===== src/rtl/othello_cell_plotter.sv =====
// rtl/othello_cell_plotter.sv - board/cursor owner that paints one 8x8-board cell per command
// as a pixel stream for the VGA adapter.
module othello_cell_plotter #(
  parameter int          CELL_SIZE     = 8,
  parameter int          ORIGIN_X      = 16,
  parameter int          ORIGIN_Y      = 8,
  parameter logic [2:0]  BOARD_COLOUR  = 3'b010,
  parameter logic [2:0]  GRID_COLOUR   = 3'b001,
  parameter logic [2:0]  CURSOR_COLOUR = 3'b100
) (
  input  logic       clk,
  input  logic       restart,
  input  logic       draw_cell,
  input  logic       plot_empty,
  input  logic       place_disk,
  input  logic       turn_side,
  input  logic       move_up,
  input  logic       move_down,
  input  logic       move_left,
  input  logic       move_right,
  output logic [7:0] x,
  output logic [6:0] y,
  output logic [2:0] colour,
  output logic       plot,
  output logic       busy,
  output logic       done,
  output logic       reject,
  output logic [2:0] cur_col,
  output logic [2:0] cur_row
);

  typedef enum logic [1:0] {IDLE, PAINT, DONE} state_t;

  localparam logic [3:0] LAST = 4'(CELL_SIZE - 1);

  state_t      state, state_d;
  logic [1:0]  board [64];
  logic [2:0]  col_q, row_q;
  logic [2:0]  paint_col, paint_row, paint_col_d, paint_row_d;
  logic [3:0]  px, py, px_d, py_d;
  logic        mode_cur, mode_cur_d;
  logic        pending;
  logic        up_q, down_q, left_q, right_q;
  logic        up_e, down_e, left_e, right_e;
  logic        accept, place_req, place_ok, reject_d;
  logic [5:0]  cur_idx;
  logic [1:0]  cell_d;
  logic        edge_pix, plot_d;
  logic [7:0]  x_d;
  logic [6:0]  y_d;
  logic [2:0]  colour_d;

  function automatic logic [1:0] init_cell(input int idx);
    case (idx)
      27, 36:  return 2'b10;
      28, 35:  return 2'b01;
      default: return 2'b00;
    endcase
  endfunction

  assign cur_idx = {row_q, col_q};
  assign cur_col = col_q;
  assign cur_row = row_q;
  assign up_e    = move_up    & ~up_q;
  assign down_e  = move_down  & ~down_q;
  assign left_e  = move_left  & ~left_q;
  assign right_e = move_right & ~right_q;

  // Cursor follows key rising edges only, saturating at the board edge.
  always_ff @(posedge clk or posedge restart) begin
    if (restart) begin
      up_q <= 1'b0; down_q <= 1'b0; left_q <= 1'b0; right_q <= 1'b0;
      col_q <= 3'd0;
      row_q <= 3'd0;
    end else begin
      up_q    <= move_up;
      down_q  <= move_down;
      left_q  <= move_left;
      right_q <= move_right;
      if (down_e && !up_e && row_q != 3'd7)
        row_q <= row_q + 3'd1;
      else if (up_e && !down_e && row_q != 3'd0)
        row_q <= row_q - 3'd1;
      if (right_e && !left_e && col_q != 3'd7)
        col_q <= col_q + 3'd1;
      else if (left_e && !right_e && col_q != 3'd0)
        col_q <= col_q - 3'd1;
    end
  end

  always_ff @(posedge clk or posedge restart) begin
    if (restart) begin
      for (int i = 0; i < 64; i++) board[i] <= init_cell(i);
    end else if (place_ok) begin
      board[cur_idx] <= {turn_side, ~turn_side};
    end
  end

  always_ff @(posedge clk or posedge restart) begin
    if (restart) state <= IDLE;
    else         state <= state_d;
  end

  always_comb begin
    state_d    = state;
    accept     = 1'b0;
    place_ok   = 1'b0;
    reject_d   = 1'b0;
    mode_cur_d = mode_cur;
    place_req  = place_disk | pending;
    case (state)
      IDLE: begin
        if (place_req) begin
          if (board[cur_idx] == 2'b00) begin
            accept     = 1'b1;
            place_ok   = 1'b1;
            mode_cur_d = 1'b0;
          end else begin
            reject_d = 1'b1;
          end
        end else if (plot_empty) begin
          accept     = 1'b1;
          mode_cur_d = 1'b0;
        end else if (draw_cell) begin
          accept     = 1'b1;
          mode_cur_d = 1'b1;
        end
        if (accept) state_d = PAINT;
      end
      PAINT:   if (px == LAST && py == LAST) state_d = DONE;
      DONE:    state_d = IDLE;
      default: state_d = IDLE;
    endcase
  end

  // Output registers are loaded with the pixel the next state will show.
  always_comb begin
    px_d        = px;
    py_d        = py;
    paint_col_d = paint_col;
    paint_row_d = paint_row;
    if (accept) begin
      px_d        = 4'd0;
      py_d        = 4'd0;
      paint_col_d = col_q;
      paint_row_d = row_q;
    end else if (state == PAINT) begin
      if (px == LAST) begin
        px_d = 4'd0;
        py_d = py + 4'd1;
      end else begin
        px_d = px + 4'd1;
      end
    end
    cell_d   = place_ok ? {turn_side, ~turn_side} : board[{paint_row_d, paint_col_d}];
    edge_pix = (px_d == 4'd0) || (px_d == LAST) || (py_d == 4'd0) || (py_d == LAST);
    x_d = 8'(9'(ORIGIN_X) + 9'(paint_col_d) * 9'(CELL_SIZE) + 9'(px_d));
    y_d = 7'(9'(ORIGIN_Y) + 9'(paint_row_d) * 9'(CELL_SIZE) + 9'(py_d));
    if (edge_pix)
      colour_d = mode_cur_d ? CURSOR_COLOUR : GRID_COLOUR;
    else begin
      case (cell_d)
        2'b00:   colour_d = BOARD_COLOUR;
        2'b01:   colour_d = 3'b000;
        default: colour_d = 3'b111;
      endcase
    end
    plot_d = (state_d == PAINT);
  end

  always_ff @(posedge clk or posedge restart) begin
    if (restart) begin
      px        <= 4'd0;
      py        <= 4'd0;
      paint_col <= 3'd0;
      paint_row <= 3'd0;
      mode_cur  <= 1'b0;
      pending   <= 1'b0;
      x         <= 8'd0;
      y         <= 7'd0;
      colour    <= 3'd0;
      plot      <= 1'b0;
      busy      <= 1'b0;
      done      <= 1'b0;
      reject    <= 1'b0;
    end else begin
      px        <= px_d;
      py        <= py_d;
      paint_col <= paint_col_d;
      paint_row <= paint_row_d;
      mode_cur  <= mode_cur_d;
      if (state != IDLE && place_disk) pending <= 1'b1;
      else if (state == IDLE && place_req) pending <= 1'b0;
      x      <= plot_d ? x_d : 8'd0;
      y      <= plot_d ? y_d : 7'd0;
      colour <= plot_d ? colour_d : 3'd0;
      plot   <= plot_d;
      busy   <= plot_d;
      done   <= (state_d == DONE);
      reject <= reject_d;
    end
  end

endmodule

===== config.mk =====
export PLATFORM = ihp-sg13g2
export DESIGN_NAME = othello_cell_plotter
export DESIGN_NICKNAME = d
export VERILOG_FILES = /design/src/rtl/othello_cell_plotter.sv
export SDC_FILE = /design/constraint.sdc
export NUM_CORES = 1
export LEC_CHECK = 0
export ABC_AREA = 1
export BUFFER_PORTS_ARGS = -buffer_cell sg13g2_buf_2
export CAP_MARGIN = 15
export CORE_ASPECT_RATIO = 1.4
export CORE_UTILIZATION = 45
export CTS_CLUSTER_DIAMETER = 60
export DETAILED_ROUTE_END_ITERATION = 10
export PLACE_DENSITY = 0.72
export SLEW_MARGIN = 20
export SYNTH_ARGS = -nofsm -noshare
export SYNTH_HDL_FRONTEND = slang
export SYNTH_SLANG_ARGS = --single-unit

===== constraint.sdc =====
create_clock -name clk -period 3.85 [get_ports clk]
set_clock_uncertainty 0.2 [all_clocks]
set_input_delay 0.385 -clock clk [delete_from_list [all_inputs] [get_ports clk]]
set_output_delay 0.385 -clock clk [all_outputs]
set_load 0.005 [all_outputs]

==> impl_metrics.toml, run 1 <==
[outcome]
outcome = "finished with violations"
violations = "max-fanout violations"

[floorplanning]
nWellTaps = 0
fp.coreArea_sq_um = 39600
dieWidth_microns = 204
start_util_pct = 45.7
ios = 38
die_h_microns = 272
die-area_sq_um = 55600
row_count = 62

[grt]
grt_first_pass_wirelength_microns = 64300
grt_use_metal2_pct = 27.7
grt_overflow = 0
grt_util_metal3_pct = 13.6
antenna_found_initial = 0
grt_pass1_vias = 8832
grt_util_all_layers_pct = 10.4
grt_max_degree = 17
use_metal4_pct = 1.98
top_usage_layer = "Metal2"

[routing]
viasPerCell = 6.42
drtPass1Iterations = 4
drt-total-wl_microns = 42500
initialDrtViolationCount = 821
postRouteAntennaNets = 0
vias = 9344
wl_per_cell_microns = 29.2
drc = 0

[critical_path]
critPathRequiredTime_ns = 3.91
worst-path-stages = 28
r2r_slack_ns = 0.30
critPathKind = "reg2reg"
cp-end-kind = "register"
reg2reg_from = "cur_col[0]$_DFFE_PP0P_"
crit_top_cell = "nand2_2"
worstPathArrival_ns = 3.60
crit_end = "colour[0]$_DFF_PP0_"
r2r_cells = 28
cp_max_fo = 8
critPathMaxStageDelay_ns = 0.32
cp_top_family = "simple AND/OR/NAND/NOR gates"
cp-startpoint = "cur_col[0]$_DFFE_PP0P_"
r2r_end = "colour[0]$_DFF_PP0_"
crit_slowest_cell = "dfrbpq_1"
cp-start-kind = "register"
path_buf_inv = 4

[sta]
setup_viol = 0
fin_crit_ns = 3.55
period_share_pct = 92.1
fin_ws_ns = 0.303
drv_fanout = 1
max-slew-margin-rel_pct = 79.7
slew_viol_final = 0
finalHoldViolations = 0
worst_slew_pin_slew_ns = 0.508
max_freq_ghz = 0.282
rsz0062_at_grt = "no"
tns_ns = 0

[synth]
yosysSeqAreaShare_pct = 47.2
synthCells = 1302
syn_area_sq_um = 18100
synthesis.nets = 1312
yosys_warnings = 1
ys_ff_latch = 174
syn_area_per_cell_sq_um = 13.9
synthDistinctLibCells = 31

[place]
hpwl_microns = 31800
gp_congestion = 0.570
portBuffers = 36
dpl_cell_area_sq_um = 18300
place_ws_ns = 0.378
placed_cells = 1387

[layout]
stdcell_area_sq_um = 20000
final_cells = 1455
nets = 1453
antenna_cells = 0
drive_gt1_share_pct = 9.35
layout_common_cells = "nand2_1, dfrbpq_1, nor2_1"
area_growth_pct = 10.4
final_common_cell = "nand2_1"

[clock_tree]
clock_tree.buffer_depth = 3
cts_sinks = 174
cts_inserted_buffers = 49
cts_hold_buf = 5
cts_root_buffer = "buf_8"
htreeDepth = 5
clk_latency_ns = 0.38
clkSlewWorstSetupHoldPaths_ns = 0.03
cts_tree = "built"
postCtsSetupRepairBufs = 0
cts_resized = 0

[min_path]
holdCritStartpoint = "board[63]$_DFFE_PP0P_"
hp-class = "reg2reg"

[power]
internal_power_mw = 3.86
seqPwrFrac_pct = 47.6
powerDensity_nw_per_um2 = 256
p_comb_share_pct = 15.9
power_switching_mw = 1.24
ir_drop_mv = 20.1
p_leak_nw = 1330
p_sw_share_pct = 24.3
clkPwrFrac_pct = 36.5

[flow_run]
max-cap-violations = 0
-- kinds of logic after synthesis --
family | after synthesis | synth area share, %
AOI/OAI and AO/OA | 148 | 8.85
xor gates and xnor gates | 7 | 0.562
DFF | 174 | 47.2
other | 1 | 0.0401
buffers and inverters | 190 | 9.15
and+or+nand+nor | 782 | 34.2
-- synth_stat cells --
cell | number | area share, %
nand2_1 | 386 | 15
dfrbpq_1 | 174 | 47
nor2_1 | 169 | 6.8
inv_1 | 125 | 3.8
nand3_1 | 93 | 4.7
a21o_1 | 63 | 4.4
nand2b_1 | 49 | 2.5
o21ai_1 | 47 | 2.4
a21oi_1 | 30 | 1.5
nor2b_1 | 30 | 1.5
buf_8 | 21 | 2.7
buf_1 | 19 | 0.76
nand2_2 | 14 | 0.84
nor3_1 | 14 | 0.70
nor2_2 | 11 | 0.66
buf_2 | 10 | 0.50
buf_4 | 7 | 0.56
xnor2_1 | 6 | 0.48
a21oi_2 | 4 | 0.32
a22oi_1 | 4 | 0.24
inv_2 | 4 | 0.16
nand4_1 | 4 | 0.24
nor3_2 | 4 | 0.36
and2_1 | 3 | 0.15
nor2b_2 | 3 | 0.21
buf_16 | 2 | 0.50
nand2b_2 | 2 | 0.16
inv_4 | 1 | 0.060
inv_8 | 1 | 0.10
tielo | 1 | 0.040
xor2_1 | 1 | 0.080
-- power groups by stage --
stage,logic (mW),clock network [mW],registers (mW)
after floorplan,0.636,0,2.43
after global placement,0.785,0,2.44
after detailed placement,0.784,0,2.44
after CTS,0.794,1.87,2.43
after global routing,0.885,1.96,2.43
final,0.810,1.86,2.43
-- registers in the layout, summed over array words and instances, names as in the netlist --
| name | flops |
|---|---|
| x | 7 |
| left_q | 1 |
| cur_row | 3 |
| colour | 3 |
| cur_col | 3 |
| paint_row | 3 |
| py | 4 |
| board | 128 |
| busy | 1 |
| paint_col | 3 |
| done | 1 |
| down_q | 1 |
| right_q | 1 |
| mode_cur | 1 |
| y | 7 |
| reject | 1 |
| px | 4 |
| pending | 1 |
| up_q | 1 |
-- worst min path at each step --
stage / endpoint / cells past startpoint
global route: board[97]$_DFFE_PP0P_ / 1
finish: board[63]$_DFFE_PP0P_ / 1
global placement: board[75]$_DFFE_PP0P_ / 1
floorplan: done$_DFF_PP0_ / 1
CTS: mode_cur$_DFF_PP0_ / 4
detailed placement: board[63]$_DFFE_PP0P_ / 1
-- per-stage QoR --
stage / hold WS [ns] / total power, mW / util (%)
3_3_place_gp: 0.0732 / 3.23 / 46.2
3_5_place_dp: 0.0757 / 3.23 / 46.2
5_1_grt: 0.0889 / 5.28 / 50.4
2_1_floorplan: 0.0559 / 3.07 / -
4_1_cts: 0.0741 / 5.09 / 50.4
6_report: 0.0847 / 5.10 / 50.4
-- worst register-to-register path: cells and delay by family (launching register included) --
kind | cells | stage delay (ns)
flip-flops | 1 | 0.32
AO/OA/AOI/OAI | 3 | 0.22
buffers and inverters | 4 | 0.87
AND/OR/NAND/NOR | 21 | 1.83
-- per-layer routing --
layer	part of all wire (%)	routed length, microns
Metal2	49	20800
Metal3	39	16400
Metal4	12	5270
Metal5	0.13	56
-- cell type report --
class                      instances  area [sq um]
multi-input combinational        937          7890
inverter                         131           738
timing repair buffer             149          1210
tie                                1          7.26
clock inverter                    14          76.2
clock buffer                      49          1500
sequential                       174          8520
fill                            2320         19600
No activity file was read; power rests on OpenSTA's default activity.
==> run 2, diff against run 1 <==
Settings changed: ABC_AREA 1 to unset, PLACE_DENSITY 0.72 to 0.73.
==> impl_metrics.toml, run 2 <==
[synth]
synthDistinctLibCells = 36
yosysSeqAreaShare_pct = 51.3
yosys_warnings = 1
ys_ff_latch = 174
synth_common_cells = "dfrbpq_1, a21o_1, nor2_1"
synth_top_flop_cell = "dfrbpq_1"
synthCells = 856
synthesis.nets = 866
synth.largest_area_cell = "dfrbpq_1"
synth.most_common_cell = "dfrbpq_1"
synth_area_leaders = "dfrbpq_1, a21o_1, mux2_1"
syn_area_per_cell_sq_um = 19.4
syn_area_sq_um = 16600
synth_top_area_share_pct = 51.3

[floorplanning]
start_util_pct = 46.1
fp.coreArea_sq_um = 36100
row_count = 59
die_h_microns = 262
ios = 38
nWellTaps = 0
die-area_sq_um = 51800
dieWidth_microns = 197

[critical_path]
critPathRequiredTime_ns = 3.91
reg2reg_from = "cur_col[1]$_DFFE_PP0P_"
worstPathArrival_ns = 3.72
cp-start-kind = "register"
cp-end-kind = "register"
cp-startpoint = "cur_col[1]$_DFFE_PP0P_"
crit_end = "colour[1]$_DFF_PP0_"
critPathKind = "reg2reg"
r2r_slack_ns = 0.19
cp_max_fo = 8
r2r_cells = 18
r2r_end = "colour[1]$_DFF_PP0_"

[sta]
max-slew-margin-rel_pct = 74.2
slew_viol_final = 0
finalHoldViolations = 0
tns_ns = 0
period_share_pct = 95.0
drv_fanout = 1
worst_slew_pin_slew_ns = 0.647
setup_viol = 0
fin_crit_ns = 3.66
rsz0062_at_grt = "no"
max_freq_ghz = 0.273

[layout]
drive_gt1_share_pct = 9.99
largest-register = "board"
final_cells = 991
top_regs = "board (128), x (7), y (7)"
fillCellCount = 1929
largest_reg_flops = 128
nets = 989
antenna_cells = 0
area_growth_pct = 11.4
layout_common_cells = "dfrbpq_1, a21o_1, buf_1"
final_common_cell = "dfrbpq_1"

[routing]
postRouteAntennaNets = 0
drtPass1Iterations = 5
wl_per_cell_microns = 37.1
viasPerCell = 7.64
vias = 7575
drc = 0
drt-total-wl_microns = 36700
initialDrtViolationCount = 678

[clock_tree]
htreeDepth = 5
cts_resized = 0
clkSlewWorstSetupHoldPaths_ns = 0.03
postCtsSetupRepairBufs = 0
clock_tree.buffer_depth = 3
cts_tree = "built"
cts_root_buffer = "buf_8"
clk_latency_ns = 0.38
cts_sinks = 174
cts_inserted_buffers = 49

[min_path]
hp-class = "in2reg"

[grt]
grt_overflow = 0
grt_use_metal2_pct = 25.3
grt_max_degree = 17
grt_util_all_layers_pct = 9.49
grt_first_pass_wirelength_microns = 56000
antenna_found_initial = 0
grt_util_metal3_pct = 13.1
grt_pass1_vias = 7491
top_usage_layer = "Metal2"
use_metal4_pct = 0.967

[place]
portBuffers = 36
gp_congestion = 0.520
hpwl_microns = 27500
placed_cells = 924

[power]
ir_drop_mv = 3.48
powerDensity_nw_per_um2 = 267
total_power_mw = 4.95
p_leak_nw = 1220

[flow_run]
max-cap-violations = 0

[outcome]
violations = "max-fanout violations"
outcome = "finished with violations"
## run 2: power breakdown
part	total [mW]	switching [mW]	internal [mW]
registers	2.47	0.0185	2.45
clock network	1.85	0.609	1.24
logic	0.625	0.389	0.236
total	4.95	1.02	3.93
## run 2: cell type report
class	instances	area [sq um]	share of cell area (%)
timing repair buffer	147	1180	6.36
clock buffer	49	1500	8.12
clock inverter	14	76.2	0.412
multi-input combinational	575	7050	38.1
tie	1	7.26	0.0392
sequential	174	8520	46.0
inverter	31	171	0.921
## run 2: timing repair
item | CTS | global route
hold buffers | 4 | 0
setup endpoints to repair | 0 | 0
endpoints found under the hold margin | 4 | 0
## run 2: logic make-up (layout without fill, tap and decap cells)
group / after synthesis / after routing / share of synthesized area [%]
AND/OR/NAND/NOR: 218 / 218 / 11.3
buffers and inverters: 106 / 241 / 6.25
XOR/XNOR: 16 / 16 / 1.40
other: 1 / 1 / 0.0437
multiplexers: 84 / 84 / 11.8
AO/OA/AOI/OAI: 257 / 257 / 17.9
flip-flops: 174 / 174 / 51.3
## run 2: stage by stage
| step | util [%] | cell area [sq um] | hold slack [ns] | setup WS [ns] |
|---|---|---|---|---|
| final | 51.3 | 18500 | 0.0319 | 0.192 |
| after global routing | 51.3 | 18500 | 0.0190 | 0.0424 |
| after CTS | 51.3 | 18500 | 0.0144 | 0.300 |
| after detailed placement | 46.8 | 16900 | 0.0760 | 0.337 |
| after global placement | 46.8 | 16900 | 0.0727 | 0.395 |
| after floorplan | - | 16600 | 0.0625 | 0.100 |
## run 2: worst min-delay path by stage
stage,from,endpoint,slack [ns],cells past startpoint
2_1_floorplan,board[70]$_DFFE_PP1P_,board[70]$_DFFE_PP1P_,0.06,2
3_3_place_gp,board[70]$_DFFE_PP1P_,board[70]$_DFFE_PP1P_,0.07,2
3_5_place_dp,board[70]$_DFFE_PP1P_,board[70]$_DFFE_PP1P_,0.08,2
4_1_cts,turn_side,board[55]$_DFFE_PP1P_,0.01,2
5_1_grt,turn_side,board[55]$_DFFE_PP1P_,0.02,2
6_report,turn_side,board[55]$_DFFE_PP1P_,0.03,2
## run 2: worst max-delay path, cell delays in order, from the launching register on
cell and delay [ns]:
dfrbpq_1 0.24, buf_1 0.15, buf_1 0.22, nor2b_1 0.17
a22oi_1 0.12, or2_1 0.09, nand3_1 0.09, a221oi_1 0.22
nand3b_1 0.29, a21oi_2 0.21, mux2_1 0.28, buf_2 0.16
buf_2 0.19, mux2_1 0.21, a221oi_1 0.21, nor2b_1 0.15
nor4_1 0.05, a221oi_1 0.17, a21o_1 0.13
## run 2: metal layers
metal | routed length [microns] | vias up
Metal2 | 18300 | 3664
Metal4 | 3590 | 14
Metal1 | - | 3481
Metal5 | 76 | -
Metal3 | 14800 | 416
==> run 3, diff against run 2 <==
Settings changed: ABC_AREA set to 1, PLACE_DENSITY 0.73 to 0.7.
Clock period 3.85 ns to 3.75 ns, I/O delays scaled along.
==> impl_metrics.toml, run 3 (same netlist as run 1, synthesis figures left out) <==
[outcome]
outcome = "finished with violations"
violations = "max-fanout violations"

[sta]
period_share_pct = 93.8
tns_ns = 0
max_freq_ghz = 0.284
slew_viol_final = 0
finalHoldViolations = 0
worst_slew_pin_slew_ns = 0.520
drv_fanout = 1
rsz0062_at_grt = "no"
max-slew-margin-rel_pct = 79.3
fin_crit_ns = 3.52
setup_viol = 0

[floorplanning]
nWellTaps = 0
die-area_sq_um = 55600
die_h_microns = 272
ios = 38
fp.coreArea_sq_um = 39600
start_util_pct = 45.7
row_count = 62
dieWidth_microns = 204

[place]
hpwl_microns = 32200
portBuffers = 36
dpl_cell_area_sq_um = 18300
gp_congestion = 0.538

[routing]
wl_per_cell_microns = 29.2
drtPass1Iterations = 5
drt-total-wl_microns = 42600
viasPerCell = 6.37
vias = 9289
drc = 0
postRouteAntennaNets = 0
initialDrtViolationCount = 772

[layout]
layout_common_cells = "nand2_1, dfrbpq_1, nor2_1"
final_common_cell = "nand2_1"
largest_reg_flops = 128
top_regs = "board (128), x (7), y (7)"
nets = 1457
largest-register = "board"
area_growth_pct = 10.6
antenna_cells = 0
stdcell_area_sq_um = 20000
drive_gt1_share_pct = 9.46

[clock_tree]
clkSlewWorstSetupHoldPaths_ns = 0.03
clk_latency_ns = 0.38
cts_sinks = 174
clock_tree.buffer_depth = 3
cts_root_buffer = "buf_8"
cts_inserted_buffers = 49
htreeDepth = 5
cts_tree = "built"

[critical_path]
critPathKind = "reg2reg"
crit_top_cell = "nand3_1"
cp_max_fo = 8
critPathMaxStageDelay_ns = 0.34
worstPathArrival_ns = 3.57
cp-startpoint = "cur_col[1]$_DFFE_PP0P_"
path_buf_inv = 5
critPathRequiredTime_ns = 3.81
cp-end-kind = "register"
cp-start-kind = "register"
reg2reg_from = "cur_col[1]$_DFFE_PP0P_"
crit_slowest_cell = "nand3_1"
cp_top_family = "simple AND/OR/NAND/NOR gates"

[grt]
top_usage_layer = "Metal2"
grt_pass1_vias = 8833
grt_max_degree = 17
antenna_found_initial = 0
grt_util_all_layers_pct = 10.3
grt_first_pass_wirelength_microns = 63700
grt_use_metal2_pct = 27.4
grt_overflow = 0
use_metal4_pct = 1.80
grt_util_metal3_pct = 13.8

[power]
ir_drop_mv = 5.14
total_power_mw = 5.27
p_leak_nw = 1320
powerDensity_nw_per_um2 = 264

[min_path]
hp-class = "in2reg"
holdCritStartpoint = "turn_side"

[flow_run]
max-cap-violations = 0
==> run 3: cell count changes in the layout (fill, tap and decap cells not counted), moves of 27 or more <==
cell	before	now
nand2_1	41	385
nor2_1	63	169
inv_1	44	139
nand3_1	18	93
mux2_1	62	0
a21o_1	121	63
a221oi_1	31	0
nand2b_1	22	49
==> run 3: final timing paths <==
kind,to,cells after the start,slack (ns)
max,colour[0]$_DFF_PP0_,29,0.23
min,board[43]$_DFFE_PP0P_,2,0.03
max reg2reg,colour[0]$_DFF_PP0_,29,0.23
min reg2reg,board[15]$_DFFE_PP0P_,1,0.08
max in group asynchronous,y[2]$_DFF_PP0_,6,2.13
min in group asynchronous,board[0]$_DFFE_PP0P_,2,0.26
==> run 3: metrics by stage <==
stage               hold WS, ns  worst slack, ns  util (%)  cells
detailed placement       0.0753           0.0539      46.2   1388
finish                   0.0321            0.232      50.5   1459
CTS                     0.00359           0.0376      50.4   1456
floorplan                0.0559           0.0105         -   1302
global placement         0.0726            0.173      46.2   1388
global route             0.0117          0.00534      50.5   1459
==> run 3: layout make-up <==
| type | instances | area, sq um |
|---|---|---|
| repair buffers | 153 | 1240 |
| clock inverters | 14 | 76.2 |
| multi-input cells | 937 | 7900 |
| inverters | 131 | 738 |
| flip-flops and latches | 174 | 8520 |
| clock buffers | 49 | 1500 |
| fillers | 2353 | 19600 |
| tie cells | 1 | 7.26 |
==> run 3: repair_timing <==
| item | 4_1_cts | 5_1_grt |
|---|---|---|
| setup endpoints to repair | 0 | 3 |
| resized for setup | 0 | 4 |
| setup buffers | 0 | 3 |
| endpoints found under the hold margin | 5 | 0 |
| hold buffers | 5 | 0 |
==> run 3: power by group <==
| part | internal [mW] | switching [mW] |
|---|---|---|
| sequential | 2.44 | 0.0448 |
| combinational | 0.250 | 0.618 |
| clock | 1.28 | 0.634 |
| total | 3.97 | 1.30 |
==> run 3: routing by layer <==
layer / vias up / wire [microns]
Metal5: - / 43
Metal4: 6 / 4770
Metal3: 497 / 16500
Metal2: 4267 / 21300
Metal1: 4519 / -
